Note: the PDK is modified. The flow below ran on ASAP7 with modified .lib files, in which the cells' delays, pin capacitances and power were randomly rescaled. The results are therefore not those of the original ASAP7. The other PDK files (.lef, .gds, wire RC) are unchanged.

--- config.mk ---
export PLATFORM = asap7
export DESIGN_NAME = regfile_sb
export DESIGN_NICKNAME = d
export VERILOG_FILES = /design/src/rtl/regfile_sb.sv
export SDC_FILE = /design/constraint.sdc
export NUM_CORES = 2
export LEC_CHECK = 0
export BUFFER_PORTS_ARGS = -buffer_cell BUFx2_ASAP7_75t_R
export CAP_MARGIN = 20
export CORE_MARGIN = 1
export CORE_UTILIZATION = 35
export CORNER = TC
export DETAILED_ROUTE_END_ITERATION = 6
export HOLD_SLACK_MARGIN = 3.0
export PLACE_DENSITY = 0.63
export SLEW_MARGIN = 15
export SYNTH_ARGS = -nofsm -noshare
export SYNTH_HDL_FRONTEND = slang
export SYNTH_SLANG_ARGS = --single-unit
export TC_NLDM_LIB_FILES = /design/modified/asap7sc7p5t_AO_RVT_TT_nldm_211120.lib /design/modified/asap7sc7p5t_INVBUF_RVT_TT_nldm_220122.lib /design/modified/asap7sc7p5t_OA_RVT_TT_nldm_211120.lib /design/modified/asap7sc7p5t_SIMPLE_RVT_TT_nldm_211120.lib /design/modified/asap7sc7p5t_SEQ_RVT_TT_nldm_220123.lib
--- constraint.sdc ---
# times in ps, capacitances in fF
create_clock -name clock -period 2500 [get_ports clock]
set_clock_uncertainty 5 [all_clocks]
set_input_delay 125 -clock clock [delete_from_list [all_inputs] [get_ports clock]]
set_output_delay 125 -clock clock [all_outputs]
set_load 5 [all_outputs]
--- src/rtl/regfile_sb.sv ---
// regfile_sb: parametrised register bank with two prioritised write ports
// (wr1 over wr0), NRD registered read ports and a per-register busy
// scoreboard for read-after-write hazard detection by the issue stage.
// Optional macro REGFILE_BYPASS_EN: when defined, reads sampled at an edge
// see that edge's writes and scoreboard updates; otherwise reads see the
// state from before the edge.
module regfile_sb #(
  parameter int XLEN = 32,
  parameter int AW   = 5,
  parameter int NRD  = 2
) (
  input  logic                clock,
  input  logic                reset,
  input  logic [NRD*AW-1:0]   rd_addr,
  output logic [NRD*XLEN-1:0] rd_data,
  output logic [NRD-1:0]      rd_busy,
  input  logic                wr0_en,
  input  logic [AW-1:0]       wr0_addr,
  input  logic [XLEN-1:0]     wr0_data,
  input  logic                wr1_en,
  input  logic [AW-1:0]       wr1_addr,
  input  logic [XLEN-1:0]     wr1_data,
  input  logic                iss_en,
  input  logic [AW-1:0]       iss_rd,
  output logic [AW:0]         busy_cnt
);

  localparam int NREGS = 2**AW;

  logic [XLEN-1:0]     regs [NREGS];
  logic [NREGS-1:0]    busy;
  logic [NREGS-1:0]    busy_nxt;
  logic                wr0_ok;
  logic                wr1_ok;
  logic                iss_ok;
  logic [NRD*XLEN-1:0] rd_data_nxt;
  logic [NRD-1:0]      rd_busy_nxt;

  // Number of set bits in the busy vector; cannot exceed NREGS-1 since bit 0 is never set.
  function automatic logic [AW:0] popcount(input logic [NREGS-1:0] v);
    logic [AW:0] c;
    c = '0;
    for (int i = 0; i < NREGS; i++) c = c + {{AW{1'b0}}, v[i]};
    return c;
  endfunction

  // Register 0 is hardwired: writes and issues targeting it are dropped.
  assign wr0_ok = wr0_en && (wr0_addr != '0);
  assign wr1_ok = wr1_en && (wr1_addr != '0);
  assign iss_ok = iss_en && (iss_rd != '0);

  // Scoreboard update: writes retire the producer, a same-edge issue re-claims the register.
  always_comb begin
    busy_nxt = busy;
    if (wr0_ok) busy_nxt[wr0_addr] = 1'b0;
    if (wr1_ok) busy_nxt[wr1_addr] = 1'b0;
    if (iss_ok) busy_nxt[iss_rd] = 1'b1;
    busy_nxt[0] = 1'b0;
  end

  // Read-port selection; address 0 always yields zero data and not-busy.
  always_comb begin
    rd_data_nxt = '0;
    rd_busy_nxt = '0;
    for (int k = 0; k < NRD; k++) begin
      if (rd_addr[k*AW +: AW] != '0) begin
`ifdef REGFILE_BYPASS_EN
        if (wr1_ok && (wr1_addr == rd_addr[k*AW +: AW]))
          rd_data_nxt[k*XLEN +: XLEN] = wr1_data;
        else if (wr0_ok && (wr0_addr == rd_addr[k*AW +: AW]))
          rd_data_nxt[k*XLEN +: XLEN] = wr0_data;
        else
          rd_data_nxt[k*XLEN +: XLEN] = regs[rd_addr[k*AW +: AW]];
        rd_busy_nxt[k] = busy_nxt[rd_addr[k*AW +: AW]];
`else
        rd_data_nxt[k*XLEN +: XLEN] = regs[rd_addr[k*AW +: AW]];
        rd_busy_nxt[k] = busy[rd_addr[k*AW +: AW]];
`endif
      end
    end
  end

  // Register storage; wr1 is applied last so it overrides wr0 on the same address.
  always_ff @(posedge clock) begin
    if (reset) begin
      for (int i = 0; i < NREGS; i++) regs[i] <= '0;
    end else begin
      if (wr0_ok) regs[wr0_addr] <= wr0_data;
      if (wr1_ok) regs[wr1_addr] <= wr1_data;
    end
  end

  // Scoreboard state, busy count and registered read outputs.
  always_ff @(posedge clock) begin
    if (reset) begin
      busy     <= '0;
      busy_cnt <= '0;
      rd_data  <= '0;
      rd_busy  <= '0;
    end else begin
      busy     <= busy_nxt;
      busy_cnt <= popcount(busy_nxt);
      rd_data  <= rd_data_nxt;
      rd_busy  <= rd_busy_nxt;
    end
  end

endmodule

--- asap7_excerpts/config.mk ---
# Some lines of asap7/config.mk
# A value set with ?= is a default, which the design's own settings replace.
export DONT_USE_CELLS          = *x1p*_ASAP7* *xp*_ASAP7*
export DONT_USE_CELLS          += SDF* ICG*
export IO_PLACER_H             ?= M4
export IO_PLACER_V             ?= M5
export PLACE_DENSITY ?= 0.60
export MIN_ROUTING_LAYER       ?= M2
export MIN_CLK_ROUTING_LAYER   ?= M4
export MAX_ROUTING_LAYER       ?= M7
--- asap7_excerpts/tech.lef ---
# Some lines of asap7/lef/asap7_tech_1x_201209.lef
LAYER M1
  TYPE ROUTING ;
  DIRECTION VERTICAL ;
  PITCH 0.036 ;
  WIDTH 0.018 ;
END M1
LAYER M2
  TYPE ROUTING ;
  DIRECTION HORIZONTAL ;
  WIDTH 0.018 ;
  PITCH 0.045 0.036 ;
END M2
LAYER M3
  TYPE ROUTING ;
  DIRECTION VERTICAL ;
  PITCH 0.036 ;
  WIDTH 0.018 ;
END M3
LAYER M4
  TYPE ROUTING ;
  DIRECTION HORIZONTAL ;
  PITCH 0.048 ;
  WIDTH 0.024 ;
END M4
LAYER M5
  TYPE ROUTING ;
  DIRECTION VERTICAL ;
  PITCH 0.048 ;
  WIDTH 0.024 ;
END M5
LAYER M6
  TYPE ROUTING ;
  DIRECTION HORIZONTAL ;
  PITCH 0.064 ;
  WIDTH 0.032 ;
END M6
LAYER M7
  TYPE ROUTING ;
  DIRECTION VERTICAL ;
  PITCH 0.064 ;
  WIDTH 0.032 ;
  TYPE ROUTING ;
  DIRECTION VERTICAL ;
END M7
# Some lines of asap7/lef/asap7sc7p5t_28_R_1x_220121a.lef
SITE asap7sc7p5t
  CLASS CORE ;
  SIZE 0.054 BY 0.270 ;
END asap7sc7p5t
--- asap7_excerpts/setRC.tcl ---
# Some lines of asap7/setRC.tcl
# kohm/um and fF/um, for estimates until the routed wires are extracted.
set_layer_rc -layer M2 -resistance 4.62311E-02 -capacitance 1.84542E-01
set_layer_rc -layer M3 -resistance 3.63251E-02 -capacitance 1.53955E-01
set_layer_rc -layer M4 -resistance 2.03083E-02 -capacitance 1.89434E-01
set_layer_rc -layer M5 -resistance 1.93005E-02 -capacitance 1.71593E-01
set_layer_rc -layer M6 -resistance 1.18619E-02 -capacitance 1.76146E-01
set_layer_rc -layer M7 -resistance 1.25311E-02 -capacitance 1.47030E-01
set_wire_rc -signal -resistance 3.23151E-02 -capacitance 1.73323E-01
set_wire_rc -clock -resistance 5.13971E-02 -capacitance 1.44549E-01
--- asap7_excerpts/modified/cells.lib ---
/* modified .lib: these are not the original PDK's values */
/* An excerpt, not the whole library; the values are the modified ones that the flow read. Cells:
   for some kinds of gate, the type with the most total area after synthesis. It also covers part of
   the worst setup path after synthesis. Delay tables are given for some arcs of that path, cut to
   the rows and columns near its slews and loads. Where several tables fit an arc's edges, the
   slowest sets its delay; tables that set no delay on this path are left out. The other tables are
   samples, cut to their first index points. Units and nominal conditions, the same in each file,
   are given once. Other cells, attributes and tables are omitted. */
/* /design/modified/asap7sc7p5t_AO_RVT_TT_nldm_211120.lib (modified) */
library (asap7sc7p5t_AO_RVT_TT_nldm_211120) {
  delay_model : table_lookup;
  capacitive_load_unit (1,ff);
  leakage_power_unit : "1pW";
  time_unit : "1ps";
  voltage_unit : "1V";
  input_threshold_pct_fall : 50;
  input_threshold_pct_rise : 50;
  nom_voltage : 0.7;
  output_threshold_pct_fall : 50;
  output_threshold_pct_rise : 50;
  slew_lower_threshold_pct_fall : 10;
  slew_lower_threshold_pct_rise : 10;
  slew_upper_threshold_pct_fall : 90;
  slew_upper_threshold_pct_rise : 90;
  lu_table_template (delay_template_7x7_x1) {
    variable_1 : input_net_transition;
    variable_2 : total_output_net_capacitance;
  }
  cell (AO221x1_ASAP7_75t_R) {
    area : 0.1458;
    leakage_power () {
      value : 152.052;
    }
    pin (Y) {
      direction : output;
      function : "(A1 * A2) + (B1 * B2) + (C)";
      max_capacitance : 46.08;
      timing () {
        related_pin : "A1";
        timing_sense : positive_unate;
        timing_type : combinational;
        cell_rise (delay_template_7x7_x1) {
          index_1 ("5, 10");
          index_2 ("0.72, 1.44, 2.88");
          values ( \
            "40.782, 46.8429, 57.2346", \
            "43.0768, 49.1323, 59.5232" \
          );
        }
      }
    }
    pin (A1) {
      direction : input;
      capacitance : 0.438876;
    }
    pin (A2) {
      direction : input;
      capacitance : 0.406974;
    }
    pin (B1) {
      direction : input;
      capacitance : 0.481587;
    }
    pin (B2) {
      direction : input;
      capacitance : 0.451007;
    }
    pin (C) {
      direction : input;
      capacitance : 0.447942;
    }
  }
}
/* /design/modified/asap7sc7p5t_INVBUF_RVT_TT_nldm_220122.lib (modified) */
library (asap7sc7p5t_INVBUF_RVT_TT_nldm_211120) {
  lu_table_template (delay_template_7x7_x1) {
    variable_1 : input_net_transition;
    variable_2 : total_output_net_capacitance;
  }
  cell (BUFx2_ASAP7_75t_R) {
    area : 0.0729;
    leakage_power () {
      value : 178.718;
    }
    pin (Y) {
      direction : output;
      function : "A";
      max_capacitance : 92.16;
    }
    pin (A) {
      direction : input;
      capacitance : 0.427423;
    }
  }
  cell (BUFx3_ASAP7_75t_R) {
    area : 0.08748;
    pin (Y) {
      direction : output;
      function : "A";
      max_capacitance : 92.16;
      timing () {
        related_pin : "A";
        timing_sense : positive_unate;
        timing_type : combinational;
        cell_fall (delay_template_7x7_x1) {
          index_1 ("5, 10, 20, 40");
          index_2 ("2.88, 5.76");
          values ( \
            "26.602, 31.9018", \
            "28.9986, 34.2963", \
            "34.1733, 39.4416", \
            "43.0862, 48.5292" \
          );
        }
      }
    }
    pin (A) {
      direction : input;
      capacitance : 0.503672;
    }
  }
  cell (INVx1_ASAP7_75t_R) {
    area : 0.04374;
    leakage_power () {
      value : 45.5313;
    }
    pin (Y) {
      direction : output;
      function : "!A";
      max_capacitance : 46.08;
      timing () {
        related_pin : "A";
        timing_sense : negative_unate;
        timing_type : combinational;
        cell_fall (delay_template_7x7_x1) {
          index_1 ("20, 40");
          index_2 ("0.72, 1.44, 2.88");
          values ( \
            "13.7443, 18.189, 25.0263", \
            "18.0458, 24.2387, 33.4332" \
          );
        }
      }
    }
    pin (A) {
      direction : input;
      capacitance : 0.489743;
    }
  }
}
/* /design/modified/asap7sc7p5t_OA_RVT_TT_nldm_211120.lib (modified) */
library (asap7sc7p5t_OA_RVT_TT_nldm_211120) {
  lu_table_template (delay_template_7x7_x1) {
    variable_1 : input_net_transition;
    variable_2 : total_output_net_capacitance;
  }
  power_lut_template (power_template_7x7_x1) {
    variable_1 : input_transition_time;
    variable_2 : total_output_net_capacitance;
  }
  cell (OA211x2_ASAP7_75t_R) {
    area : 0.11664;
    leakage_power () {
      value : 125.172;
    }
    pin (Y) {
      direction : output;
      function : "(A1 * B * C) + (A2 * B * C)";
      max_capacitance : 92.16;
      timing () {
        related_pin : "A1";
        timing_sense : positive_unate;
        timing_type : combinational;
        cell_rise (delay_template_7x7_x1) {
          index_1 ("5, 10, 20");
          index_2 ("1.44, 2.88");
          values ( \
            "35.9479, 41.6688", \
            "37.8733, 43.6014", \
            "42.1026, 47.81" \
          );
        }
      }
      internal_power () {
        related_pin : "C";
        when : "(!A1 * A2 * B)";
        rise_power (power_template_7x7_x1) {
          index_1 ("5, 10, 20");
          index_2 ("1.44, 2.88");
          values ( \
            "0.195223, 0.201635", \
            "0.193178, 0.199735", \
            "0.191722, 0.197776" \
          );
        }
      }
    }
    pin (A1) {
      direction : input;
      capacitance : 0.473449;
    }
    pin (A2) {
      direction : input;
      capacitance : 0.501401;
    }
    pin (B) {
      direction : input;
      capacitance : 0.381998;
    }
    pin (C) {
      direction : input;
      capacitance : 0.39232;
    }
  }
}
/* /design/modified/asap7sc7p5t_SIMPLE_RVT_TT_nldm_211120.lib (modified) */
library (asap7sc7p5t_SIMPLE_RVT_TT_nldm_211120) {
  lu_table_template (delay_template_7x7_x1) {
    variable_1 : input_net_transition;
    variable_2 : total_output_net_capacitance;
  }
  power_lut_template (power_template_7x7_x1) {
    variable_1 : input_transition_time;
    variable_2 : total_output_net_capacitance;
  }
  cell (AND2x2_ASAP7_75t_R) {
    area : 0.08748;
    pin (Y) {
      direction : output;
      function : "(A * B)";
      max_capacitance : 92.16;
      timing () {
        related_pin : "A";
        timing_sense : positive_unate;
        timing_type : combinational;
        cell_fall (delay_template_7x7_x1) {
          index_1 ("10, 20, 40, 80");
          index_2 ("1.44, 2.88, 5.76, 11.52");
          values ( \
            "34.1083, 39.1773, 47.4065, 62.8031", \
            "39.9088, 44.7945, 53.0793, 68.3798", \
            "50.3345, 55.3609, 63.7272, 79.0586", \
            "65.9551, 71.3523, 80.1298, 95.6607" \
          );
        }
      }
    }
    pin (A) {
      direction : input;
      capacitance : 0.367328;
    }
    pin (B) {
      direction : input;
      capacitance : 0.400005;
    }
  }
  cell (AND3x1_ASAP7_75t_R) {
    area : 0.08748;
    leakage_power () {
      value : 116.882;
    }
    pin (Y) {
      direction : output;
      function : "(A * B * C)";
      max_capacitance : 46.08;
    }
    pin (A) {
      direction : input;
      capacitance : 0.448214;
    }
    pin (B) {
      direction : input;
      capacitance : 0.420291;
    }
    pin (C) {
      direction : input;
      capacitance : 0.41974;
    }
  }
  cell (FAx1_ASAP7_75t_R) {
    area : 0.20412;
    leakage_power () {
      value : 152.776;
    }
    pin (CON) {
      direction : output;
      function : "(!A * !B) + (!A * !CI) + (!B * !CI)";
      max_capacitance : 46.08;
    }
    pin (SN) {
      direction : output;
      function : "(A * B * !CI) + (A * !B * CI) + (!A * B * CI) + (!A * !B * !CI)";
      max_capacitance : 46.08;
      timing () {
        related_pin : "CON";
        timing_sense : negative_unate;
        timing_type : combinational_rise;
        when : "(!A * !B * CI)";
        cell_rise (delay_template_7x7_x1) {
          index_1 ("40, 80, 160");
          index_2 ("0.72, 1.44");
          values ( \
            "23.2399, 29.2125", \
            "30.6824, 39.0623", \
            "40.7472, 51.9014" \
          );
        }
      }
    }
    pin (A) {
      direction : input;
      capacitance : 1.27887;
    }
    pin (B) {
      direction : input;
      capacitance : 1.3977;
    }
    pin (CI) {
      direction : input;
      capacitance : 1.04612;
    }
  }
  cell (NAND2x1_ASAP7_75t_R) {
    area : 0.08748;
    leakage_power () {
      value : 94.8849;
    }
    pin (Y) {
      direction : output;
      function : "(!A) + (!B)";
      max_capacitance : 46.08;
      timing () {
        related_pin : "B";
        timing_sense : negative_unate;
        timing_type : combinational;
        cell_rise (delay_template_7x7_x1) {
          index_1 ("10, 20, 40");
          index_2 ("0.72, 1.44, 2.88");
          values ( \
            "12.3976, 16.0657, 23.2316", \
            "16.2362, 20.4715, 27.6348", \
            "21.6866, 27.465, 36.4612" \
          );
        }
      }
      internal_power () {
        related_pin : "B";
        rise_power (power_template_7x7_x1) {
          index_1 ("5, 10");
          index_2 ("0.72, 1.44");
          values ( \
            "0.217162, 0.225801", \
            "0.208619, 0.215387" \
          );
        }
      }
    }
    pin (A) {
      direction : input;
      capacitance : 0.693128;
    }
    pin (B) {
      direction : input;
      capacitance : 0.693232;
    }
  }
  cell (NOR2x1_ASAP7_75t_R) {
    area : 0.08748;
    leakage_power () {
      value : 92.731;
    }
    pin (Y) {
      direction : output;
      function : "(!A * !B)";
      max_capacitance : 46.08;
      timing () {
        related_pin : "A";
        timing_sense : negative_unate;
        timing_type : combinational;
        cell_rise (delay_template_7x7_x1) {
          index_1 ("5, 10");
          index_2 ("0.72, 1.44");
          values ( \
            "11.965, 15.582", \
            "13.9035, 17.549" \
          );
        }
      }
    }
    pin (A) {
      direction : input;
      capacitance : 0.911238;
    }
    pin (B) {
      direction : input;
      capacitance : 0.925634;
    }
  }
  cell (OR3x1_ASAP7_75t_R) {
    area : 0.08748;
    leakage_power () {
      value : 126.447;
    }
    pin (Y) {
      direction : output;
      function : "(A) + (B) + (C)";
      max_capacitance : 46.08;
      timing () {
        related_pin : "C";
        timing_sense : positive_unate;
        timing_type : combinational;
        cell_fall (delay_template_7x7_x1) {
          index_1 ("10, 20, 40");
          index_2 ("0.72, 1.44, 2.88, 5.76");
          values ( \
            "29.9462, 33.6509, 39.7796, 50.35", \
            "32.0974, 35.7969, 41.9003, 52.5052", \
            "35.8959, 39.6319, 45.7775, 56.3525" \
          );
        }
      }
    }
    pin (A) {
      direction : input;
      capacitance : 0.502783;
    }
    pin (B) {
      direction : input;
      capacitance : 0.470103;
    }
    pin (C) {
      direction : input;
      capacitance : 0.470346;
    }
  }
  cell (TIELOx1_ASAP7_75t_R) {
    area : 0.04374;
    leakage_power () {
      value : 1.3907;
    }
    pin (L) {
      direction : output;
      function : "0";
    }
  }
  cell (XNOR2x2_ASAP7_75t_R) {
    area : 0.16038;
    leakage_power () {
      value : 328.786;
    }
    pin (Y) {
      direction : output;
      function : "(A * B) + (!A * !B)";
      max_capacitance : 92.16;
      timing () {
        related_pin : "A";
        timing_sense : negative_unate;
        timing_type : combinational;
        when : "!B";
        cell_rise (delay_template_7x7_x1) {
          index_1 ("20, 40, 80");
          index_2 ("1.44, 2.88, 5.76");
          values ( \
            "44.6213, 49.1171, 57.2931", \
            "50.1912, 54.7003, 62.8841", \
            "57.9676, 62.461, 70.646" \
          );
        }
      }
    }
    pin (A) {
      direction : input;
      capacitance : 0.661405;
    }
    pin (B) {
      direction : input;
      capacitance : 0.639437;
    }
  }
}
/* /design/modified/asap7sc7p5t_SEQ_RVT_TT_nldm_220123.lib (modified) */
library (asap7sc7p5t_SEQ_RVT_TT_nldm_220123) {
  lu_table_template (delay_template_7x7) {
    variable_1 : input_net_transition;
    variable_2 : total_output_net_capacitance;
  }
  power_lut_template (passive_power_template_7x1) {
    variable_1 : input_transition_time;
  }
  cell (DFFHQNx1_ASAP7_75t_R) {
    area : 0.2916;
    leakage_power () {
      value : 192.979;
    }
    pin (QN) {
      direction : output;
      function : "IQN";
      max_capacitance : 46.08;
      timing () {
        related_pin : "CLK";
        timing_sense : non_unate;
        timing_type : rising_edge;
        cell_rise (delay_template_7x7) {
          index_1 ("5, 10");
          index_2 ("0.72, 1.44, 2.88");
          values ( \
            "63.2956, 69.874, 80.5881", \
            "65.6253, 72.2111, 82.9275" \
          );
        }
      }
    }
    pin (CLK) {
      direction : input;
      capacitance : 0.417768;
      internal_power () {
        when : "(!D * !QN)";
        fall_power (passive_power_template_7x1) {
          index_1 ("5, 10");
          values ( \
            "1.03291, 1.02673" \
          );
        }
      }
    }
    pin (D) {
      direction : input;
      capacitance : 0.491763;
    }
    ff (IQN,IQNN) {
      clocked_on : "CLK";
      next_state : "!D";
    }
  }
}
(results with the modified .lib)
# Word level (Yosys, flattened, before mapping)
# Memory sizes are Yosys's and may differ from the RTL's. A register that Yosys moved wholly into a read port is not among the register bits.
# Index checks and enable logic that the tools add are counted.
# word_totals
reg_bits,40
ram_bits,1024
input_bits,94
elab_cells,93
mem_count,1
# memory_table
memory,words,word_bits,rd,rd_clocked_by_memory_dff,write_ports,line,rtl
regs,32,32,2,2,32,30,logic [XLEN-1:0] regs [NREGS];
# op_classes
add_sub_neg,30
n_lt_le_gt_ge,8
muxes,27
bitwise,7
reduce_logical,15
# ops
cell,count
$mux W32,5
$add A6 B1 Y6,25
$and A32 B32 Y32,2
$not A32 Y32,2
$reduce_or A32 Y1,2
$or A32 B32 Y32,1
$lt A5 B6 Y1 const B,5
$reduce_bool A5 Y1,5
$demux W1 S5,3
$ge A5 B1 Y1 const B,3
$mux W1,15
$bmux W1 S5,2
$mux W5,2
$add A5 B1 Y6,1
$logic_and A1 B1 Y1,6
$add A4 B1 Y5,1
$add A3 B1 Y4,1
$reduce_or A2 Y1,2
$add A2 B1 Y3,1
$add A1 B1 Y2,1
$not A1 Y1,2

# Logic depth before layout (Yosys ltp)
# depth
ltp_word,41
mapped_depth,26

# Least setup slack after synthesis
# OpenSTA, ideal clock, no wires.
# synth_path
path_kind,input port to flip-flop
start,input port wr1_addr[2]
end,register busy_cnt[3]
setup_ps,27.7
arrival_time_ps,970.4
required_ps,2467.3
setup_slack_ps,1496.9
path_stages,26
path_buffers,4
cell_sequence,BUFx3 -> AND2x2 -> BUFx3 -> BUFx3 -> BUFx2 -> AND2x2 -> OR3x1 -> NAND2x1 -> FAx1 -> INVx1 -> FAx1 -> INVx1 -> FAx1 -> INVx1 -> FAx1 -> INVx1 -> FAx1 -> INVx1 -> FAx1 -> INVx1 -> FAx1 -> INVx1 -> FAx1 -> FAx1 -> XNOR2x2 -> AND2x2
# synth_between
elab_cells_between_ends,42
cone_classes,add/sub: 30; order compare: 2; mux: 4; bitwise: 3; reduce/logical: 3
# synth_lines
element,line,rtl
from (decl),21,"input logic [AW-1:0] wr1_addr,"
$lt A5 B6 Y1 (not written as such) or $ge A5 B1 Y1 (tied branches),56,if (wr1_ok) busy_nxt[wr1_addr] = 1'b0;
$logic_and A1 B1 Y1 (not written as such),56,
$mux W1 (not written as such),56,
$demux W1 S5,56,
$not A32 Y32 (no source line),--,
$and A32 B32 Y32 (no source line),--,
$mux W32 (*),56,
$or A32 B32 Y32 (no source line),--,
$mux W32 (*),57,if (iss_ok) busy_nxt[iss_rd] = 1'b1;
named net busy_nxt[14],32,logic [NREGS-1:0] busy_nxt;
$add A6 B1 Y6 (*) (18 in a row),43,"for (int i = 0; i < NREGS; i++) c = c + {{AW{1'b0}}, v[i]};"
to (signal assigned),102,busy_cnt <= popcount(busy_nxt);
to (decl),25,output logic [AW:0] busy_cnt
# Mark *: on every way through the listed nets, which the timed path passes. The rest lies on a longest branch.
# A chain may end at the register's enable or synchronous reset.

# Final worst setup path
# layout_path
start,input port wr1_addr[1]
end,register busy_cnt[3]
# layout_between
elab_chain_len,39
elab_cells_between_ends,42
cone_classes,add/sub: 30; order compare: 2; mux: 4; bitwise: 3; reduce/logical: 3
# layout_lines
element,line
$lt A5 B6 Y1 (not written as such) or $ge A5 B1 Y1 (tied branches),56
$logic_and A1 B1 Y1 (not written as such),56
$mux W1 (not written as such),56
$demux W1 S5,56
$not A32 Y32 (no source line),--
$and A32 B32 Y32 (no source line),--
$mux W32 (*),56
$or A32 B32 Y32 (no source line),--
$mux W32 (*),57
named net busy_nxt[1],32
$add A1 B1 Y2 (*),43
$add A2 B1 Y3 (*),43
$add A3 B1 Y4 (*),43
$add A4 B1 Y5 (*),43
$add A5 B1 Y6 (*),43
$add A6 B1 Y6 (*) (25 in a row),43
# Marks and branches as above.

# Use of the excerpt's cells after synthesis
# synth_cells_by_type
lib_cell,count,total_area_um2
DFFHQNx1,1094,319.010
OA211x2,1059,123.522
NAND2x1,1021,89.317
AO221x1,515,75.087
BUFx2,951,69.328
NOR2x1,535,46.802
AND3x1,461,40.328
AND2x2,432,37.791
OR3x1,344,30.093
INVx1,577,25.238
BUFx3,127,11.110
FAx1,24,4.899
XNOR2x2,4,0.642
TIELOx1,1,0.044
types not in the excerpt (32),1791,206.861
total,8936,1080.072

# Worst setup path after synthesis, arc by arc
# OpenSTA, ideal clock, no wires.
# synth_path_start
path_kind,input port to flip-flop
port_arrival_ps,125.0
# synth_arcs
lib_cell,pins,edge_in_out,in_slew_ps,fanout,load_fF,cell_delay_ps,t_out_ps
BUFx3,A -> Y,fall -> fall,0.0,6,3.43,25.2,150.2
AND2x2,A -> Y,fall -> fall,17.6,7,3.06,43.9,194.1
BUFx3,A -> Y,fall -> fall,23.9,10,4.57,39.0,233.2
BUFx3,A -> Y,fall -> fall,21.4,10,4.75,38.2,271.4
BUFx2,A -> Y,fall -> fall,21.8,10,4.02,41.5,313.0
AND2x2,A -> Y,fall -> fall,25.6,1,0.47,39.5,352.5
OR3x1,C -> Y,fall -> fall,11.3,2,1.59,34.6,387.1
NAND2x1,B -> Y,fall -> rise,18.8,1,1.40,19.7,406.7
FAx1,B -> CON,rise -> fall,24.2,3,1.97,31.3,438.0
FAx1,CON -> SN,fall -> rise,44.4,1,0.49,22.1,460.1
INVx1,A -> Y,rise -> fall,35.6,1,1.05,19.7,479.8
FAx1,CI -> CON,fall -> rise,21.3,1,0.49,23.1,503.0
[6 not listed],--,--,--,--,--,--,--
INVx1,A -> Y,rise -> fall,38.1,1,1.40,23.3,666.4
FAx1,B -> CON,fall -> rise,25.4,1,0.49,26.7,693.1
FAx1,CON -> SN,rise -> fall,36.6,1,0.49,17.2,710.3
INVx1,A -> Y,fall -> rise,28.2,1,1.04,20.7,730.9
FAx1,CI -> SN,rise -> rise,23.3,1,0.49,37.9,768.8
INVx1,A -> Y,rise -> fall,36.6,1,1.05,20.0,788.8
FAx1,CI -> CON,fall -> rise,21.6,1,0.49,23.2,812.0
INVx1,A -> Y,rise -> fall,37.2,1,1.05,20.1,832.2
FAx1,CI -> CON,fall -> rise,21.8,2,1.72,34.0,866.1
FAx1,CI -> CON,rise -> fall,54.2,1,0.66,28.5,894.6
XNOR2x2,A -> Y,fall -> rise,35.0,1,0.40,45.5,940.2
AND2x2,B -> Y,rise -> rise,11.9,1,0.49,30.2,970.4
# synth_path_end
arrival_time_ps,970.4
required_ps,2467.3
setup_slack_ps,1496.9

(results with the modified .lib)
==> flow_metrics.env <==
export IMPL_synth_warnings=1
export IMPL_placed_area_mm2=0.001046
export IMPL_switchingPower_mw=0.3597
export IMPL_power_density_mw_per_mm2=1716
export IMPL_grt_m4_usage_pct=7.863
export IMPL_initial_utilization_pct=35.15
export IMPL_final_cell_mix="DFFHQNx1, OA211x2, NAND2x1"
export IMPL_worst_path_buf_inv=10
export IMPL_period_needed_ps=1087
export IMPL_antennaDiodeCount=0
export IMPL_core_area_mm2=0.003073
export IMPL_dpl_hpwl_um=25280
export IMPL_max_cap_viol_count=0
export IMPL_hold_viol=0
export IMPL_tightest_slew_ps=303.3
export IMPL_cp_start_kind="primary input"
export IMPL_period_share_pct=43.49
export IMPL_synth_cell_types=46
export IMPL_layout_commonest_cell="DFFHQNx1"
export IMPL_top_usage_layer="M2"
export IMPL_min_from="reset"
export IMPL_synthToLayoutAreaGrowth_pct=0.8461
export IMPL_syn_area_mm2=0.001080
export IMPL_status="complete, no violations"
export IMPL_final_area_mm2=0.001089
export IMPL_slowest_stage="BUFx3"
export IMPL_setup_violations=0
export IMPL_drt_m2_wl_um=13190
export IMPL_reg2reg_from="busy[8]"
export IMPL_clock_sinks=1094
export IMPL_wl_m3_um=18650
export IMPL_clock_path_buffers=3
export IMPL_cts_tree="built"
export IMPL_synthArstFlopShare_pct=0
export IMPL_syn_nets=9054
export IMPL_postLayoutCoreUtil_pct=35.45
export IMPL_hold_depth=2
export IMPL_grt_pass1_vias=79060
export IMPL_p_comb_share_pct=14.3
export IMPL_power_static_leakage_nw=984.4
export IMPL_ys_seq_area_share_pct=29.54
export IMPL_drc=0
export IMPL_routed_wl_um=42760
export IMPL_max_freq_mhz=919.7
export IMPL_pwr_share_clk_pct=32.7
export IMPL_dr_wl_m4_um=8819
export IMPL_min_to="regs[17][2]"
export IMPL_reg2reg_to="busy_cnt[3]"
export IMPL_crit_path_max_incr_delay_ps=101
export IMPL_use_m2_pct=32.81
export IMPL_grt_pass1_wl_um=57090
export IMPL_die_area_mm2=0.003312
export IMPL_cts_buffers=74
export IMPL_ctsHoldBuffers=0
export IMPL_synth_cells=8936
export IMPL_clock_latency_ps=150
export IMPL_routedWlPerCell_um=4.772
export IMPL_cp_arrival_ps=1205
export IMPL_clkSlewWorstSetupHoldPaths_ps=20
export IMPL_ys_ff_latch=1094
export IMPL_power_mw=1.869
export IMPL_p_int_mw=1.509
export IMPL_cpMostUsedCell="FAx1"
export IMPL_ant_nets=0
export IMPL_htreeDepth=3
export IMPL_seq_power_share_pct=52.9
export IMPL_drive_above_1_share_pct=27.24
export IMPL_grt_overflow_total=0
export IMPL_rrSetupSlack_ps=1633
export IMPL_switching_share_pct=19.24
export IMPL_vias=97050
export IMPL_rsz0062_at_grt="no"
export IMPL_vias_per_cell=10.83
export IMPL_dr_first_iter_drc_count=3911
export IMPL_worstPathRequired_ps=2617
export IMPL_die_width_um=57.55
export IMPL_vdd_drop_max_mv=0.7959
export IMPL_path_class="in -> reg"
export IMPL_critical_path_endpoint_type="flip-flop"
export IMPL_drt_pass1_iter_count=6
export IMPL_synth_ff_type="DFFHQNx1"
export IMPL_drv_slew=0
export IMPL_place_gp_congestion=0.6533
export IMPL_fp_dieH_um=57.55
export IMPL_fin_tns_setup_ps=0
export IMPL_fillerInstances=13790
export IMPL_grt_max_degree=119
export IMPL_num_io_pins=166
export IMPL_nNetsFinal=8402
export IMPL_grt_usage_pct=14.70
export IMPL_slew_limit_headroom_pct=5.231
export IMPL_placementRows=205
export IMPL_clock_root_buffer="BUFx16f"
export IMPL_portBuffers=164
export IMPL_ff2ff_path_depth=20
export IMPL_cts_setup_buffers=0
export IMPL_worst_slack_ps=1413
export IMPL_hold_path_class="in -> reg"
export IMPL_grt_use_m3_pct=27.45
export IMPL_syn_avg_cell_area_um2=0.1209
export IMPL_ctsResizeCount=0
export IMPL_pre_cts_slack_ps=1280
export IMPL_critPathTopFamily="adder cells"
export IMPL_crit_path_max_fanout=37
==> kinds of logic after synthesis <==
kind of cell	synth area share, %
simple gates	25.11
compound gates	34.17
buf+inv	10.62
flops	29.54
fa+ha+maj	0.4779
xor+xnor	0.08909
other cells	0.004050
==> metal layers <==
| layer | vias up | share of wire (%) |
|---|---|---|
| M4 | 1338 | 21 |
| M5 | 107 | 4.4 |
| M7 | - | 0.19 |
| M3 | 12130 | 44 |
| M1 | 30940 | - |
| M6 | 15 | 0.29 |
| M2 | 52520 | 31 |
==> synthesized netlist by cell type, types with 3 or more instances <==
cell type,instances,share of area [%]
AND4x1,120,1.1
INVx2,8,0.043
XNOR2x2,4,0.059
DFFHQNx1,1094,30
AO221x1,515,7.0
OAI22x1,114,1.5
AO32x1,37,0.40
OA21x2,66,0.62
OR3x1,344,2.8
AO21x1,733,5.9
OR4x1,14,0.13
OA211x2,1059,11
AND2x2,432,3.5
AOI211x1,195,3.2
BUFx12f,3,0.073
BUFx4f,11,0.12
AOI22x1,152,2.1
NOR2x1,535,4.3
NAND2x1,1021,8.3
AND2x4,4,0.054
AOI21x1,50,0.54
AND5x2,4,0.11
BUFx2,951,6.4
AO22x1,33,0.40
OR5x1,3,0.032
OR2x2,58,0.47
OAI21x1,15,0.16
INVx1,577,2.3
OA33x2,68,0.92
BUFx3,127,1.0
FAx1,24,0.45
BUFx6f,41,0.55
AND3x1,461,3.7
AND5x1,47,0.51
==> power groups by stage <==
stage	clock network, mW	logic [mW]	registers [mW]
global placement	0	0.257	1.03
CTS	0.607	0.259	0.990
floorplan	0	0.215	1.02
global route	0.624	0.272	0.989
detailed placement	0	0.258	1.03
finish	0.612	0.268	0.989
==> how the worst max path moves through the flow <==
stage,cells past startpoint,start,slack [ps],end
2_1_floorplan,26,wr1_addr[2],1497,busy_cnt[3]
3_3_place_gp,25,wr1_addr[1],1260,busy_cnt[3]
3_5_place_dp,25,wr1_addr[1],1280,busy_cnt[3]
4_1_cts,25,wr1_addr[1],1446,busy_cnt[3]
5_1_grt,25,wr1_addr[1],1403,busy_cnt[3]
6_report,25,wr1_addr[1],1413,busy_cnt[3]
==> sequential cells by signal (all words and copies together), names as in the netlist <==
name and count:
regs 992, rd_data 64, busy_cnt 5, rd_busy 2, busy 31
==> area by class of cell <==
class	instances	area, um^2	share of cell area [%]
Sequential cell	1094	319.0	29.29
Inverter	587	26.21	2.407
Tie cell	1	0.04374	0.004016
Timing Repair Buffer	408	38.88	3.570
Clock buffer	104	35.87	3.293
Clock inverter	32	4.739	0.4350
Tap cell	617	17.99	1.652
Multi-Input combinational cell	6118	646.5	59.35
==> stage by stage <==
| stage | hold WS, ps | cells |
|---|---|---|
| after detailed placement | 67.34 | 8816 |
| after CTS | 13.34 | 8952 |
| after global placement | 66.64 | 8816 |
| after global routing | 25.07 | 8961 |
| after floorplan | 64.95 | 8936 |
| final | 35.98 | 8961 |
Note: power is estimated with default switching activity, not from simulation.
